<file path="src/rtl/hydro_peak_pkg.sv">
// Shared types and helpers for the hydrophone peak detector.
// The magnitude helper is only referenced when PEAK_ABS_EN is defined.
package hydro_peak_pkg;

  typedef enum logic {
    ACCUM = 1'b0,
    STALL = 1'b1
  } state_e;

  // Each input beat carries this many channels, low lane first.
  localparam int LANES = 2;

  function automatic int lane_of(input int ch);
    return ch % LANES;
  endfunction

  function automatic int beat_of(input int ch);
    return ch / LANES;
  endfunction

  // |x| of a w-bit value held sign-extended in 64 bits; the most negative code saturates.
  function automatic logic [63:0] sat_abs(input logic [63:0] x, input int w);
    logic [63:0] most_neg;
    most_neg = {64{1'b1}} << (w - 1);
    if (!x[63]) return x;
    if (x == most_neg) return ~most_neg;
    return ~x + 64'd1;
  endfunction

endpackage

</file>
<file path="src/rtl/peak_channel.sv">
// One channel's running peak and the frame index where it occurred.
// PEAK_ABS_EN selects saturated magnitude compare instead of signed compare.
module peak_channel
  import hydro_peak_pkg::*;
#(
  parameter int SAMPLE_W = 16,
  parameter int IDX_W    = 9
) (
  input  logic                clk,
  input  logic                rst_n,
  input  logic                update_i,
  input  logic                first_i,
  input  logic [SAMPLE_W-1:0] sample_i,
  input  logic [IDX_W-1:0]    idx_i,
  output logic [SAMPLE_W-1:0] peak_o,
  output logic [IDX_W-1:0]    idx_o,
  output logic [SAMPLE_W-1:0] peak_nxt_o,
  output logic [IDX_W-1:0]    idx_nxt_o
);

  logic [SAMPLE_W-1:0] key;
  logic [SAMPLE_W-1:0] peak_q, peak_d;
  logic [IDX_W-1:0]    idx_q, idx_d;

`ifdef PEAK_ABS_EN
  logic [63:0] mag;
  assign mag = sat_abs({{(64-SAMPLE_W){sample_i[SAMPLE_W-1]}}, sample_i}, SAMPLE_W);
  assign key = mag[SAMPLE_W-1:0];
`else
  assign key = sample_i;
`endif

  // Strictly greater keeps the earliest frame on ties; magnitudes never set the sign bit.
  always_comb begin
    peak_d = peak_q;
    idx_d  = idx_q;
    if (update_i && (first_i || ($signed(key) > $signed(peak_q)))) begin
      peak_d = key;
      idx_d  = idx_i;
    end
  end

  always_ff @(posedge clk) begin
    if (!rst_n) begin
      peak_q <= '0;
      idx_q  <= '0;
    end else begin
      peak_q <= peak_d;
      idx_q  <= idx_d;
    end
  end

  assign peak_o     = peak_q;
  assign idx_o      = idx_q;
  assign peak_nxt_o = peak_d;
  assign idx_nxt_o  = idx_d;

endmodule

</file>
<file path="src/rtl/hydro_peak_detector.sv">
// Windowed per-channel peak detector over a two-lane sample stream.
// Define PEAK_ABS_EN to track saturated magnitudes instead of signed samples.
module hydro_peak_detector
  import hydro_peak_pkg::*;
#(
  parameter int NUM_CH        = 4,
  parameter int SAMPLE_W      = 16,
  parameter int WINDOW_FRAMES = 500,
  parameter int IDX_W         = $clog2(WINDOW_FRAMES)
) (
  input  logic                       s_axis_aclk,
  input  logic                       s_axis_aresetn,
  input  logic [2*SAMPLE_W-1:0]      s_axis_tdata,
  input  logic                       s_axis_tvalid,
  output logic                       s_axis_tready,
  input  logic                       s_axis_tlast,
  output logic [NUM_CH*SAMPLE_W-1:0] m_axis_tdata,
  output logic [NUM_CH*IDX_W-1:0]    m_axis_tuser,
  output logic                       m_axis_tvalid,
  input  logic                       m_axis_tready,
  output logic                       m_axis_tlast,
  output logic                       frame_err
);

  localparam int NUM_BEATS = NUM_CH / LANES;
  localparam int BEAT_W    = (NUM_BEATS > 1) ? $clog2(NUM_BEATS) : 1;
  localparam logic [BEAT_W-1:0] LAST_BEAT  = BEAT_W'(NUM_BEATS - 1);
  localparam logic [IDX_W-1:0]  LAST_FRAME = IDX_W'(WINDOW_FRAMES - 1);

  state_e                     state_q, state_d;
  logic [BEAT_W-1:0]          beat_q, beat_d;
  logic [IDX_W-1:0]           frame_q, frame_d;
  logic                       m_valid_q, m_valid_d;
  logic [NUM_CH*SAMPLE_W-1:0] m_data_q, m_data_d;
  logic [NUM_CH*IDX_W-1:0]    m_user_q, m_user_d;
  logic                       frame_err_q, frame_err_d;
  logic                       accept, win_done, last_beat;

  logic [NUM_CH*SAMPLE_W-1:0] trk_val, trk_val_nxt;
  logic [NUM_CH*IDX_W-1:0]    trk_idx, trk_idx_nxt;

  assign s_axis_tready = s_axis_aresetn && (state_q != STALL);
  assign accept        = s_axis_tvalid && s_axis_tready;
  assign last_beat     = (beat_q == LAST_BEAT);

  for (genvar gi = 0; gi < NUM_CH; gi++) begin : g_ch
    peak_channel #(
      .SAMPLE_W (SAMPLE_W),
      .IDX_W    (IDX_W)
    ) u_ch (
      .clk        (s_axis_aclk),
      .rst_n      (s_axis_aresetn),
      .update_i   (accept && (beat_q == BEAT_W'(beat_of(gi)))),
      .first_i    (frame_q == '0),
      .sample_i   (s_axis_tdata[lane_of(gi)*SAMPLE_W +: SAMPLE_W]),
      .idx_i      (frame_q),
      .peak_o     (trk_val[gi*SAMPLE_W +: SAMPLE_W]),
      .idx_o      (trk_idx[gi*IDX_W +: IDX_W]),
      .peak_nxt_o (trk_val_nxt[gi*SAMPLE_W +: SAMPLE_W]),
      .idx_nxt_o  (trk_idx_nxt[gi*IDX_W +: IDX_W])
    );
  end

  // A tlast that disagrees with the beat position is an error either way; only tlast counts a frame.
  always_comb begin
    beat_d      = beat_q;
    frame_d     = frame_q;
    frame_err_d = 1'b0;
    win_done    = 1'b0;
    if (accept) begin
      frame_err_d = (s_axis_tlast != last_beat);
      beat_d      = (s_axis_tlast || last_beat) ? '0 : beat_q + BEAT_W'(1);
      if (s_axis_tlast) begin
        if (frame_q == LAST_FRAME) begin
          frame_d  = '0;
          win_done = 1'b1;
        end else begin
          frame_d = frame_q + IDX_W'(1);
        end
      end
    end
  end

  // ACCUM loads from the trackers' next values so the closing beat is included;
  // STALL reloads from the frozen tracker snapshot.
  always_comb begin
    state_d   = state_q;
    m_valid_d = m_valid_q;
    m_data_d  = m_data_q;
    m_user_d  = m_user_q;
    if (m_valid_q && m_axis_tready) m_valid_d = 1'b0;
    case (state_q)
      ACCUM: begin
        if (win_done) begin
          if (!m_valid_q || m_axis_tready) begin
            m_valid_d = 1'b1;
            m_data_d  = trk_val_nxt;
            m_user_d  = trk_idx_nxt;
          end else begin
            state_d = STALL;
          end
        end
      end
      STALL: begin
        if (m_axis_tready) begin
          m_valid_d = 1'b1;
          m_data_d  = trk_val;
          m_user_d  = trk_idx;
          state_d   = ACCUM;
        end
      end
      default: state_d = ACCUM;
    endcase
  end

  always_ff @(posedge s_axis_aclk) begin
    if (!s_axis_aresetn) begin
      state_q     <= ACCUM;
      beat_q      <= '0;
      frame_q     <= '0;
      m_valid_q   <= 1'b0;
      m_data_q    <= '0;
      m_user_q    <= '0;
      frame_err_q <= 1'b0;
    end else begin
      state_q     <= state_d;
      beat_q      <= beat_d;
      frame_q     <= frame_d;
      m_valid_q   <= m_valid_d;
      m_data_q    <= m_data_d;
      m_user_q    <= m_user_d;
      frame_err_q <= frame_err_d;
    end
  end

  assign m_axis_tdata  = m_data_q;
  assign m_axis_tuser  = m_user_q;
  assign m_axis_tvalid = m_valid_q;
  assign m_axis_tlast  = m_valid_q;
  assign frame_err     = frame_err_q;

endmodule

</file>
<file path="config.mk">
export PLATFORM = ihp-sg13g2
export DESIGN_NAME = hydro_peak_detector
export DESIGN_NICKNAME = d
export VERILOG_FILES = /design/src/rtl/hydro_peak_pkg.sv /design/src/rtl/peak_channel.sv /design/src/rtl/hydro_peak_detector.sv
export SDC_FILE = /design/constraint.sdc
export NUM_CORES = 1
export LEC_CHECK = 0
export BUFFER_PORTS_ARGS = -buffer_cell sg13g2_buf_2
export CAP_MARGIN = 0
export CELL_PAD_IN_SITES_DETAIL_PLACEMENT = 2
export CELL_PAD_IN_SITES_GLOBAL_PLACEMENT = 2
export CORE_MARGIN = 20
export CORE_UTILIZATION = 40
export DETAILED_ROUTE_END_ITERATION = 8
export PLACE_DENSITY_LB_ADDON = 0.1
export SLEW_MARGIN = 40
export SYNTH_ARGS = -nofsm -noshare
export SYNTH_HDL_FRONTEND = slang
export SYNTH_SLANG_ARGS = --single-unit
</file>
<file path="constraint.sdc">
create_clock -name s_axis_aclk -period 1.8 [get_ports s_axis_aclk]
set_input_delay 0.18 -clock s_axis_aclk [delete_from_list [all_inputs] [get_ports s_axis_aclk]]
set_output_delay 0.18 -clock s_axis_aclk [all_outputs]
set_load 0.02 [all_outputs]
</file>
==> metrics.csv, run 1 <==
stage;metric;value;unit
sta;crit path time final;1760;ps
synth;top-count cell post-synth;dfrbpq_1;
synth;post-synthesis cell type count;36;
clock_network;Clk Latency, worst-skew pair;310;ps
worst_setup_path;Reg2Reg Launch Point;g_ch[1].u_ch.peak_o[13];
sta;pins over their fanout limit;0;
clock_network;Max clock buf depth;3;
global_routing;number of antenna violations at the first check in global routing;0;
power;VDD IR max;15200;µV
worst_setup_path;critical path fanouts, max;6;
final_layout;Final nets;1589;
worst_setup_path;worst r2r path cells;11;
worst_setup_path;CP delay by family, top;simple AND/OR/NAND/NOR gates;
clock_network;htree depth;2;
sta;Min Hold Slack;37.3;ps
sta;clk_skew;15.1;ps
worst_setup_path;FF-to-FF End;m_axis_tdata[22];
sta;setup_tns;0;ps
worst_setup_path;worst-path cell chain;or2_1 > a221oi_1 > and4_2 > nand4_1 > and4_1 > o21ai_1 > buf_2 > buf_8 > buf_1 > mux2_1 > a21o_1;
sta;worst-margin pin slew;243;ps
sta;unrepaired setup endpoints after global routing;true;
outcome;status;finished clean;
drt;final WL;44500;µm
synth;Post-Synthesis Cells;1102;
power;clock power share;0.355;
run;max-cap violations;0;
drt;DR vias;8382;
worst_setup_path;Worst Path Required;1990;ps
synth;Synth area leader;dfrbpq_1;
floorplanning;Initial Utilization;0.406;
placed_design;dpl ws;-93.1;ps
drt;routed vias/inst;5.40;
power;Pwr Total;0.0110;W
placed_design;GP Congestion;0.507;
final_layout;Final Util;0.508;
power;Net Sw Power;0.00177;W
worst_setup_path;crit path kind;reg -> reg;
synth;largest family of logic cells by synthesized area;simple AND/OR/NAND/NOR gates;
placed_design;# port buffers;140;
synth;post-synthesis sequential area ratio;0.527;
sta;Setup WS post-layout;44.3;ps
synth;simple-gate area share of the yosys netlist;0.218;
global_routing;first-pass GRT wire length;68100;µm
clock_network;clock root buffer;buf_8;
worst_setup_path;CP Launch Point;g_ch[1].u_ch.peak_o[13];
floorplanning;core area;0.0487;mm²
floorplanning;Die Wd;263;µm
worst_setup_path;Buf/Inv on CP;3;
synth;Yosys warnings;1;
worst_setup_path;critical path depth;11;
final_layout;area delta synth->final;25.0;%
final_layout;fill cell count;3043;
synth;Post-synth top cells;213 x dfrbpq_1, 155 x and2_1, 99 x nand2_1, 75 x a21o_1, 75 x mux2_1;
drt;Routed Antenna Nets;0;
drt;initial drt markers;315;
drt;routed length per instance;28.7;µm
floorplanning;# Taps;0;
clock_network;CTS tree;built;
global_routing;grt ovf;0;
global_routing;vias in the first global route;9568;
hold_path;Hold WC Path Type;in -> reg;
worst_setup_path;Startpoint Class;flop;
worst_setup_path;internal reg-to-reg setup slack;40;ps
worst_setup_path;CP Capture Type;flop;
sta;Setup-failing EPs final;0;
global_routing;pin count of the biggest net entering global routing;9;
power;Switching Fraction;0.161;
power;sequential power share;0.592;
placed_design;dpl hpwl;35000;µm
synth;synthesized area;0.0198;mm²
synth;Synth top area share;0.527;
sta;final-report hold violation count;0;
worst_setup_path;Worst Setup EP;m_axis_tdata[22];
synth;synthesized flop and latch total;213;
floorplanning;# IOs;141;
worst_setup_path;WP data arrival;1940;ps
sta;Final Max Slew Viols;0;
floorplanning;die height;263;µm
synth;Syn Area/Cell;18.0;µm²
global_routing;gr usage total;0.0835;
power;cell internal pwr;0.00922;W
worst_setup_path;CP max stage delay;260;ps
synth;Top FF cell, synth;dfrbpq_1;
final_layout;ant diodes;0;
drt;Pre-antenna DRT Iters;6;
power;Leak;1610;nW
power;Pwr Density;444;mW/mm²
synth;xor/xnor cell area share of the yosys netlist;0.0235;
synth;multiplexer share of the synthesized area;0.0687;
sta;Max Clk Rate;570;MHz
floorplanning;Die ar.;0.0689;mm²
clock_network;CTS Sinks;213;
sta;Slew headroom;0.903;
clock_network;Post-CTS Hold Buffers;0;
floorplanning;row count;58;
power;Comb pwr share;0.053;
clock_network;cts bufs inserted;32;
synth;Area contributors post-synth;dfrbpq_1 53%, and2_1 7.1%, mux2_1 6.9%, a21o_1 4.8%, nand2_1 3.6%;
clock_network;Reg clk slew, reported paths;30;ps
sta;Final period util;0.975;
drt;DRC errors left;0;
synth;post-synthesis compound-gate area fraction;0.0986;
final_layout;share of layout cells above drive strength 1;0.161;
worst_setup_path;Worst path slowest cell;and4_2;
-- metal layers --
| layer | wire, µm | vias up | track usage |
|---|---|---|---|
| Metal1 | - | 4552 | - |
| Metal2 | 26200 | 3796 | 0.220 |
| Metal3 | 18100 | 32 | 0.124 |
| Metal4 | 161 | 2 | 0 |
| Metal5 | 14 | - | 0 |
-- flip-flops by register name, summed over array words and instances (netlist names) --
signal / count
state_q: 1
m_axis_tdata: 64
m_axis_tlast: 1
m_axis_tuser: 36
g_ch.u_ch.peak_o: 64
frame_err: 1
frame_q: 9
g_ch.u_ch.idx_o: 36
beat_q: 1
-- timing repair --
item | 4_1_cts | 5_1_grt
hold endpoints to repair | 0 | 0
resized for setup | 3 | 26
endpoints found under the setup margin | 34 | 178
pin swaps | 0 | 21
setup buffers | 0 | 16
-- kinds of logic after synthesis --
family	Yosys count
flops	213
compound gates	174
mux	75
simple gates	480
other cells	1
buf+inv	127
xor+xnor	32
-- worst min path at each step --
stage                           from          endpoint  depth (start not counted)  slack (ps)
global placement    m_axis_tuser[20]  m_axis_tuser[20]                          2         270
detailed placement  m_axis_tuser[20]  m_axis_tuser[20]                          2         280
global route           m_axis_tready           state_q                          2          10
floorplan              m_axis_tready           state_q                          1         240
finish                 m_axis_tready           state_q                          2          40
CTS                    m_axis_tready           state_q                          2          10
-- power by group through the flow --
stage	combinational (W)	clock (W)	sequential, W
finish	0.000584	0.00390	0.00651
global route	0.000648	0.00412	0.00651
CTS	0.000559	0.00396	0.00650
detailed placement	0.000552	0	0.00656
global placement	0.000542	0	0.00656
floorplan	0.000382	0	0.00655
-- stage by stage --
step / std cells / cell area, µm²
floorplan: 1314 / 21300
global placement: 1503 / 23000
detailed placement: 1503 / 23000
CTS: 1537 / 24400
global route: 1552 / 24800
finish: 1552 / 24800
-- layout make-up --
cell class                 instances  area, µm²  share of cell area
inverter                          33        180             0.00725
multi-input combinational        761       8160               0.330
tie                              213       1550              0.0624
sequential                       213      10400               0.422
timing repair buffer             298       3020               0.122
clock buffer                      34       1410              0.0570
-- cell usage in the layout (no fill, tap or decap), types with 3 or more instances in the layout --
master	instances
or2_1	3
dfrbpq_2	5
a22oi_1	11
buf_16	32
a21oi_1	14
and4_1	4
buf_1	102
nor2_1	24
nor4_1	10
nand2_1	98
or3_1	4
o21ai_1	58
buf_2	160
a221oi_1	14
nand2b_1	51
mux2_1	74
nand3_1	43
xor2_1	23
buf_4	12
nor4_2	3
nand4_1	15
inv_1	33
and2_1	154
xnor2_1	9
a21o_1	75
tiehi	213
buf_8	26
nor2b_1	31
dfrbpq_1	208
nor3_1	9
nand3b_1	18
-- worst register-to-register path: stages (launching register included) --
cell and delay [ps]:
dfrbpq_2 190, or2_1 100, a221oi_1 170, and4_2 260, nand4_1 120, and4_1 120
o21ai_1 50, buf_2 130, buf_8 100, buf_1 90, mux2_1 190, a21o_1 120
(Power assumes the default switching activity.)
==> run 2: changes to the inputs <==
Settings changed: CORE_ASPECT_RATIO set to 1.1, CORE_MARGIN 20 to 25.
==> run 2 against run 1 <==
  * First-iteration DRC count rose by 11%
  * Routed wire length rose by 4.9%
  * Fmax barely moved
  * Critical path type unchanged
  * Critical endpoint is now m_axis_tdata[63]
  * Largest cell class unchanged
==> metrics.csv, run 2 (synthesis gave the netlist of run 1 again) <==
stage;metric;value;unit;change
outcome;status;finished clean;;
final_layout;final instance area;0.0251;mm²;+1.5%
global_routing;gr usage total;0.0802;;-0.00323
final_layout;most frequent cells in the layout;213 x tiehi, 204 x dfrbpq_1, 169 x buf_2;;
sta;worst-margin pin slew;268;ps;+24.3 ps
drt;DR vias;8480;;+1.2%
drt;initial drt markers;349;;+11%
clock_network;Max clock buf depth;3;;unchanged
final_layout;area delta synth->final;26.9;%;
sta;Final period util;0.975;;about the same
worst_setup_path;Startpoint Class;flop;;
clock_network;Clk Latency, worst-skew pair;310;ps;about the same
global_routing;GRT Metal3 Usage;0.117;;-0.00661
final_layout;share of layout cells above drive strength 1;0.184;;+0.0227
sta;unrepaired setup endpoints after global routing;true;;
floorplanning;row count;61;;+5.2%
floorplanning;# Taps;0;;unchanged
power;Pwr Density;438;mW/mm²;-1.3%
worst_setup_path;Worst Path Required;1990;ps;about the same
sta;clk_skew;10.3;ps;-4.71 ps
global_routing;grt ovf;0;;unchanged
placed_design;dpl hpwl;35700;µm;+2.0%
hold_path;Hold WC Path Type;in -> reg;;
placed_design;placed cell count;1492;;-0.73%
final_layout;most common cell after layout, fill and taps aside;tiehi;;
worst_setup_path;Worst path slowest cell;o21ai_1;;
clock_network;cts bufs inserted;32;;unchanged
clock_network;CTS tree;built;;
sta;Max Clk Rate;570;MHz;about the same
final_layout;final non-filler cell total;1551;;-0.064%
global_routing;first-pass GRT wire length;69100;µm;+1.5%
power;VDD IR max;25800;µV;+70%
drt;routed length per instance;30.1;µm;+5.0%
sta;pins over their fanout limit;0;;unchanged
final_layout;Final Util;0.515;;+0.00688
global_routing;Metal2 Use GR;0.214;;-0.00665
final_layout;Final nets;1588;;-0.063%
drt;final WL;46700;µm;+4.9%
final_layout;ant diodes;0;;unchanged
placed_design;dpl ws;-393;ps;-300 ps
worst_setup_path;critical path fanouts, max;4;;-2
global_routing;Metal4 Usage GRT;0;;unchanged
worst_setup_path;CP Capture Type;flop;;
global_routing;vias in the first global route;9381;;-2.0%
global_routing;busiest layer in global routing;Metal2;;
worst_setup_path;worst-path cell chain;inv_1 > a221oi_1 > a221oi_1 > o21ai_1 > nand4_1 > o21ai_1 > buf_4 > buf_2 > mux2_1 > a21o_1;;
clock_network;clock root buffer;buf_8;;
floorplanning;Die ar.;0.0743;mm²;+7.8%
placed_design;Placement Cell Area;0.0228;mm²;-0.78%
floorplanning;# IOs;141;;unchanged
floorplanning;Die Wd;262;µm;-0.14%
power;Pwr Total;0.0110;W;+0.19%
floorplanning;die height;283;µm;+7.9%
global_routing;pin count of the biggest net entering global routing;9;;unchanged
global_routing;number of antenna violations at the first check in global routing;0;;unchanged
worst_setup_path;WP data arrival;1950;ps;about the same
sta;crit path time final;1760;ps;-0.594 ps
clock_network;htree depth;2;;unchanged
sta;Slew headroom;0.893;;-0.00968
sta;final-report hold violation count;0;;unchanged
sta;Setup-failing EPs final;0;;unchanged
worst_setup_path;CP max stage delay;210;ps;-50 ps
clock_network;CTS Sinks;213;;unchanged
drt;DRC errors left;0;;unchanged
worst_setup_path;crit path kind;reg -> reg;;
run;max-cap violations;0;;unchanged
sta;Setup WS post-layout;44.9;ps;+0.594 ps
floorplanning;core area;0.0488;mm²;+0.18%
drt;routed vias/inst;5.47;;+1.2%
sta;Final Max Slew Viols;0;;unchanged
floorplanning;Initial Utilization;0.406;;-0.000710
clock_network;Reg clk slew, reported paths;30;ps;about the same
drt;Pre-antenna DRT Iters;4;;-2
placed_design;# port buffers;140;;unchanged
power;Leak;1610;nW;-0.26%
placed_design;GP Congestion;0.504;;-0.45%
drt;Routed Antenna Nets;0;;unchanged
==> run 2: metal layers <==
metal | wire length [µm] | share of wire | vias up
Metal1 | - | - | 4563
Metal5 | 13 | 0.00028 | -
Metal3 | 18900 | 0.40 | 67
Metal4 | 588 | 0.013 | 2
Metal2 | 27300 | 0.58 | 3848
==> run 2: layout make-up <==
cell class                      instances  area [µm²]
Fill cell                            3013       23700
Multi-Input combinational cell        761        8240
Timing Repair Buffer                  297        3310
Clock buffer                           34        1410
Sequential cell                       213       10500
Inverter                               33         183
Tie cell                              213        1550
==> run 2: repair_timing <==
item | in CTS | in global routing
gates resized for setup | 10 | 90
gates cloned | 0 | 0
endpoints found under the setup margin | 116 | 178
setup buffers | 3 | 22
pin swaps | 9 | 54
hold buffers | 0 | 0
==> run 2: worst max-delay path: cells and delay by family (launching register included) <==
kind	cells	cell delay, ps
buffers and inverters	3	330
flip-flops	1	200
AO/OA/AOI/OAI	5	770
AND/OR/NAND/NOR	1	170
multiplexers	1	170
==> run 2: final timing paths <==
path / from / to / slack (ps) / cells after the start
worst min register to register: m_axis_tdata[39] / m_axis_tdata[39] / 300 / 2
worst max-delay path: g_ch[3].u_ch.peak_o[1] / m_axis_tdata[63] / 40 / 10
worst min-delay path: m_axis_tready / state_q / 40 / 2
worst max register to register: g_ch[3].u_ch.peak_o[1] / m_axis_tdata[63] / 40 / 10
==> run 2: power breakdown <==
group | switching (W) | internal, W | total [W]
combinational | 0.000336 | 0.000255 | 0.000591
sequential | 0.0000321 | 0.00648 | 0.00651
clock | 0.00142 | 0.00249 | 0.00391
==> run 2: metrics by stage <==
step                      TNS (ps)  hold WS (ps)
after floorplan                  0           239
after global placement       -1710           283
after detailed placement    -25050           285
after CTS                        0          24.0
after global routing         -5210          1.70
final                            0          38.7
==> run 3: changes to the inputs <==
Settings changed: CAP_MARGIN 0 to 20, CORE_UTILIZATION 40 to 41, CTS_BUF_LIST set to sg13g2_buf_8.
==> run 3 against run 2 <==
  * Register-to-register slack better by 30 ps
  * Combinational power rose by 3%
  * Highest routed layer is now Metal4
  * Clock skew grew 4.2 ps
  * Die area down 2.0%
  * Largest cell class unchanged
  * Critical endpoint is now m_axis_tdata[61]
  * Critical path type unchanged
  * Setup slack better by 31 ps
  * Design area down 2.6%
  * Power fell by 12%
  * Clock power fell by 34%
  * Non-clock buffer count grew 15
  * Fmax is 1.8% higher
  * Sequential power hardly changed
  * Count of clock-buffer cells in the layout shrank 1
==> metrics.csv, run 3 (synthesis gave the netlist of run 1 again) <==
stage;metric;value;unit;change
floorplanning;row count;60;;-1.6%
clock_network;Clk Latency, worst-skew pair;280;ps;-30 ps
worst_setup_path;Reg2Reg Launch Point;g_ch[3].u_ch.peak_o[11];;
floorplanning;Die ar.;0.0728;mm²;-2.0%
final_layout;share of layout cells above drive strength 1;0.172;;-0.0114
final_layout;most common cell after layout, fill and taps aside;tiehi;;
clock_network;Reg clk slew, reported paths;40;ps;about the same
placed_design;dpl ws;-137;ps;+257 ps
sta;Min Hold Slack;50.1;ps;+11.4 ps
drt;DR vias;8488;;+0.094%
outcome;status;finished clean;;
power;Pwr Density;395;mW/mm²;-9.8%
placed_design;GP Congestion;0.498;;-1.2%
sta;clk_skew;14.5;ps;+4.16 ps
global_routing;gr usage total;0.0821;;+0.00182
sta;Final Max Slew Viols;0;;unchanged
clock_network;CTS tree;built;;
worst_setup_path;CP Capture Type;flop;;
drt;wire length on Metal2;26800;µm;-1.6%
final_layout;ant diodes;0;;unchanged
run;max-cap violations;0;;unchanged
clock_network;Max clock buf depth;3;;unchanged
worst_setup_path;worst r2r path cells;10;;unchanged
final_layout;most frequent cells in the layout;213 x tiehi, 208 x dfrbpq_1, 159 x buf_2;;
floorplanning;# IOs;141;;unchanged
sta;Setup-failing EPs final;0;;unchanged
drt;Metal4 WL;340;µm;-42%
global_routing;number of antenna violations at the first check in global routing;0;;unchanged
clock_network;CTS Sinks;213;;unchanged
floorplanning;Initial Utilization;0.418;;+0.0125
hold_path;Hold Path Cell Cnt;2;;unchanged
worst_setup_path;Startpoint Class;flop;;
global_routing;vias in the first global route;9450;;+0.74%
sta;unrepaired setup endpoints after global routing;true;;
drt;Pre-antenna DRT Iters;4;;unchanged
hold_path;Worst Hold End;state_q;;
sta;Max Clk Rate;580;MHz;+1.8%
sta;crit path time final;1720;ps;-31.4 ps
floorplanning;die height;281;µm;-1.0%
hold_path;Hold Crit Start;m_axis_tready;;
final_layout;final non-filler cell total;1567;;+1.0%
floorplanning;# Taps;0;;unchanged
drt;Metal3 wire len;19200;µm;+1.7%
drt;routed vias/inst;5.42;;-0.93%
final_layout;final instance area;0.0245;mm²;-2.6%
hold_path;Hold WC Path Type;in -> reg;;
global_routing;first-pass GRT wire length;69800;µm;+0.99%
final_layout;area delta synth->final;23.6;%;
sta;Setup WS post-layout;76.3;ps;+31.4 ps
placed_design;# port buffers;140;;unchanged
drt;initial drt markers;273;;-22%
worst_setup_path;WP data arrival;1880;ps;-70 ps
global_routing;pin count of the biggest net entering global routing;9;;unchanged
clock_network;cts bufs inserted;32;;unchanged
clock_network;htree depth;2;;unchanged
placed_design;placed cell count;1510;;+1.2%
sta;pins over their fanout limit;0;;unchanged
sta;setup_tns;0;ps;unchanged
clock_network;clock root buffer;buf_8;;
sta;final-report hold violation count;0;;unchanged
global_routing;grt ovf;0;;unchanged
sta;worst-margin pin slew;292;ps;+23.8 ps
drt;final WL;46300;µm;-0.80%
final_layout;Final nets;1603;;+0.94%
placed_design;Placement Cell Area;0.0233;mm²;+1.9%
power;Leak;1530;nW;-5.1%
sta;Slew headroom;0.884;;-0.00949
worst_setup_path;Worst Path Required;1950;ps;-40 ps
power;VDD IR max;5810;µV;-78%
worst_setup_path;critical path fanouts, max;5;;+1
drt;routed length per instance;29.6;µm;-1.8%
placed_design;dpl hpwl;36500;µm;+2.3%
worst_setup_path;crit path kind;reg -> reg;;
floorplanning;Die Wd;260;µm;-0.99%
drt;DRC errors left;0;;unchanged
floorplanning;core area;0.0474;mm²;-3.0%
sta;Final period util;0.958;;-0.0175
worst_setup_path;internal reg-to-reg setup slack;80;ps;+30 ps
drt;Routed Antenna Nets;0;;unchanged
worst_setup_path;FF-to-FF End;m_axis_tdata[61];;
[run 3: cell types whose count changed in the layout (fill, tap and decap cells not counted), sizes merged]
cell / delta
buf: +14
inv: +2
[run 3: worst max path at each step]
stage | startpoint | end | slack [ps] | depth (start not counted)
after detailed placement | s_axis_tdata[16] | m_axis_tdata[25] | -140 | 11
after global placement | s_axis_tdata[16] | m_axis_tdata[25] | -60 | 11
final | g_ch[3].u_ch.peak_o[11] | m_axis_tdata[61] | 80 | 10
after floorplan | s_axis_tdata[14] | m_axis_tdata[9] | 130 | 11
after global routing | g_ch[3].u_ch.peak_o[3] | m_axis_tdata[61] | -60 | 11
after CTS | g_ch[3].u_ch.peak_o[3] | m_axis_tuser[33] | 6 | 10
[run 3: power by group]
group | internal (W) | switching (W)
clock network | 0.00136 | 0.00121
registers | 0.00647 | 0.0000312
logic | 0.000268 | 0.000340
[run 3: through the flow]
step / util / total power [W]
after floorplan: - / 0.00693
after global placement: 0.491 / 0.00712
after detailed placement: 0.491 / 0.00713
after CTS: 0.508 / 0.00968
after global routing: 0.517 / 0.00996
final: 0.517 / 0.00967
[run 3: timing repair]
item,CTS,global route
setup endpoints to repair,26,161
resized for setup,2,44
hold buffers,0,0
pin swaps,1,41
setup buffers,2,22
[run 3: cell type report]
cell class	count	area (µm²)
multi-input cells	761	8220
repair buffers	312	3290
clock buffers	33	778
tie cells	213	1550
clock inverters	2	12.7
flip-flops and latches	213	10400
inverters	33	189
fillers	2990	22900
[run 3: worst max-delay path: stages (launching register included)]
cell and delay, ps:
dfrbpq_1 220, nand2b_1 90, o21ai_1 110, nor3_1 160
or2_1 140, nand4_1 130, o21ai_1 200, buf_4 180
buf_8 90, mux2_1 170, a21o_1 120
[run 3: layer usage]
| layer | share of wire | track usage | vias to the layer above |
|---|---|---|---|
| Metal1 | - | - | 4589 |
| Metal2 | 0.58 | 0.216 | 3857 |
| Metal3 | 0.41 | 0.123 | 42 |
| Metal4 | 0.0073 | 0 | 0 |
| Metal5 | 0 | 0 | - |
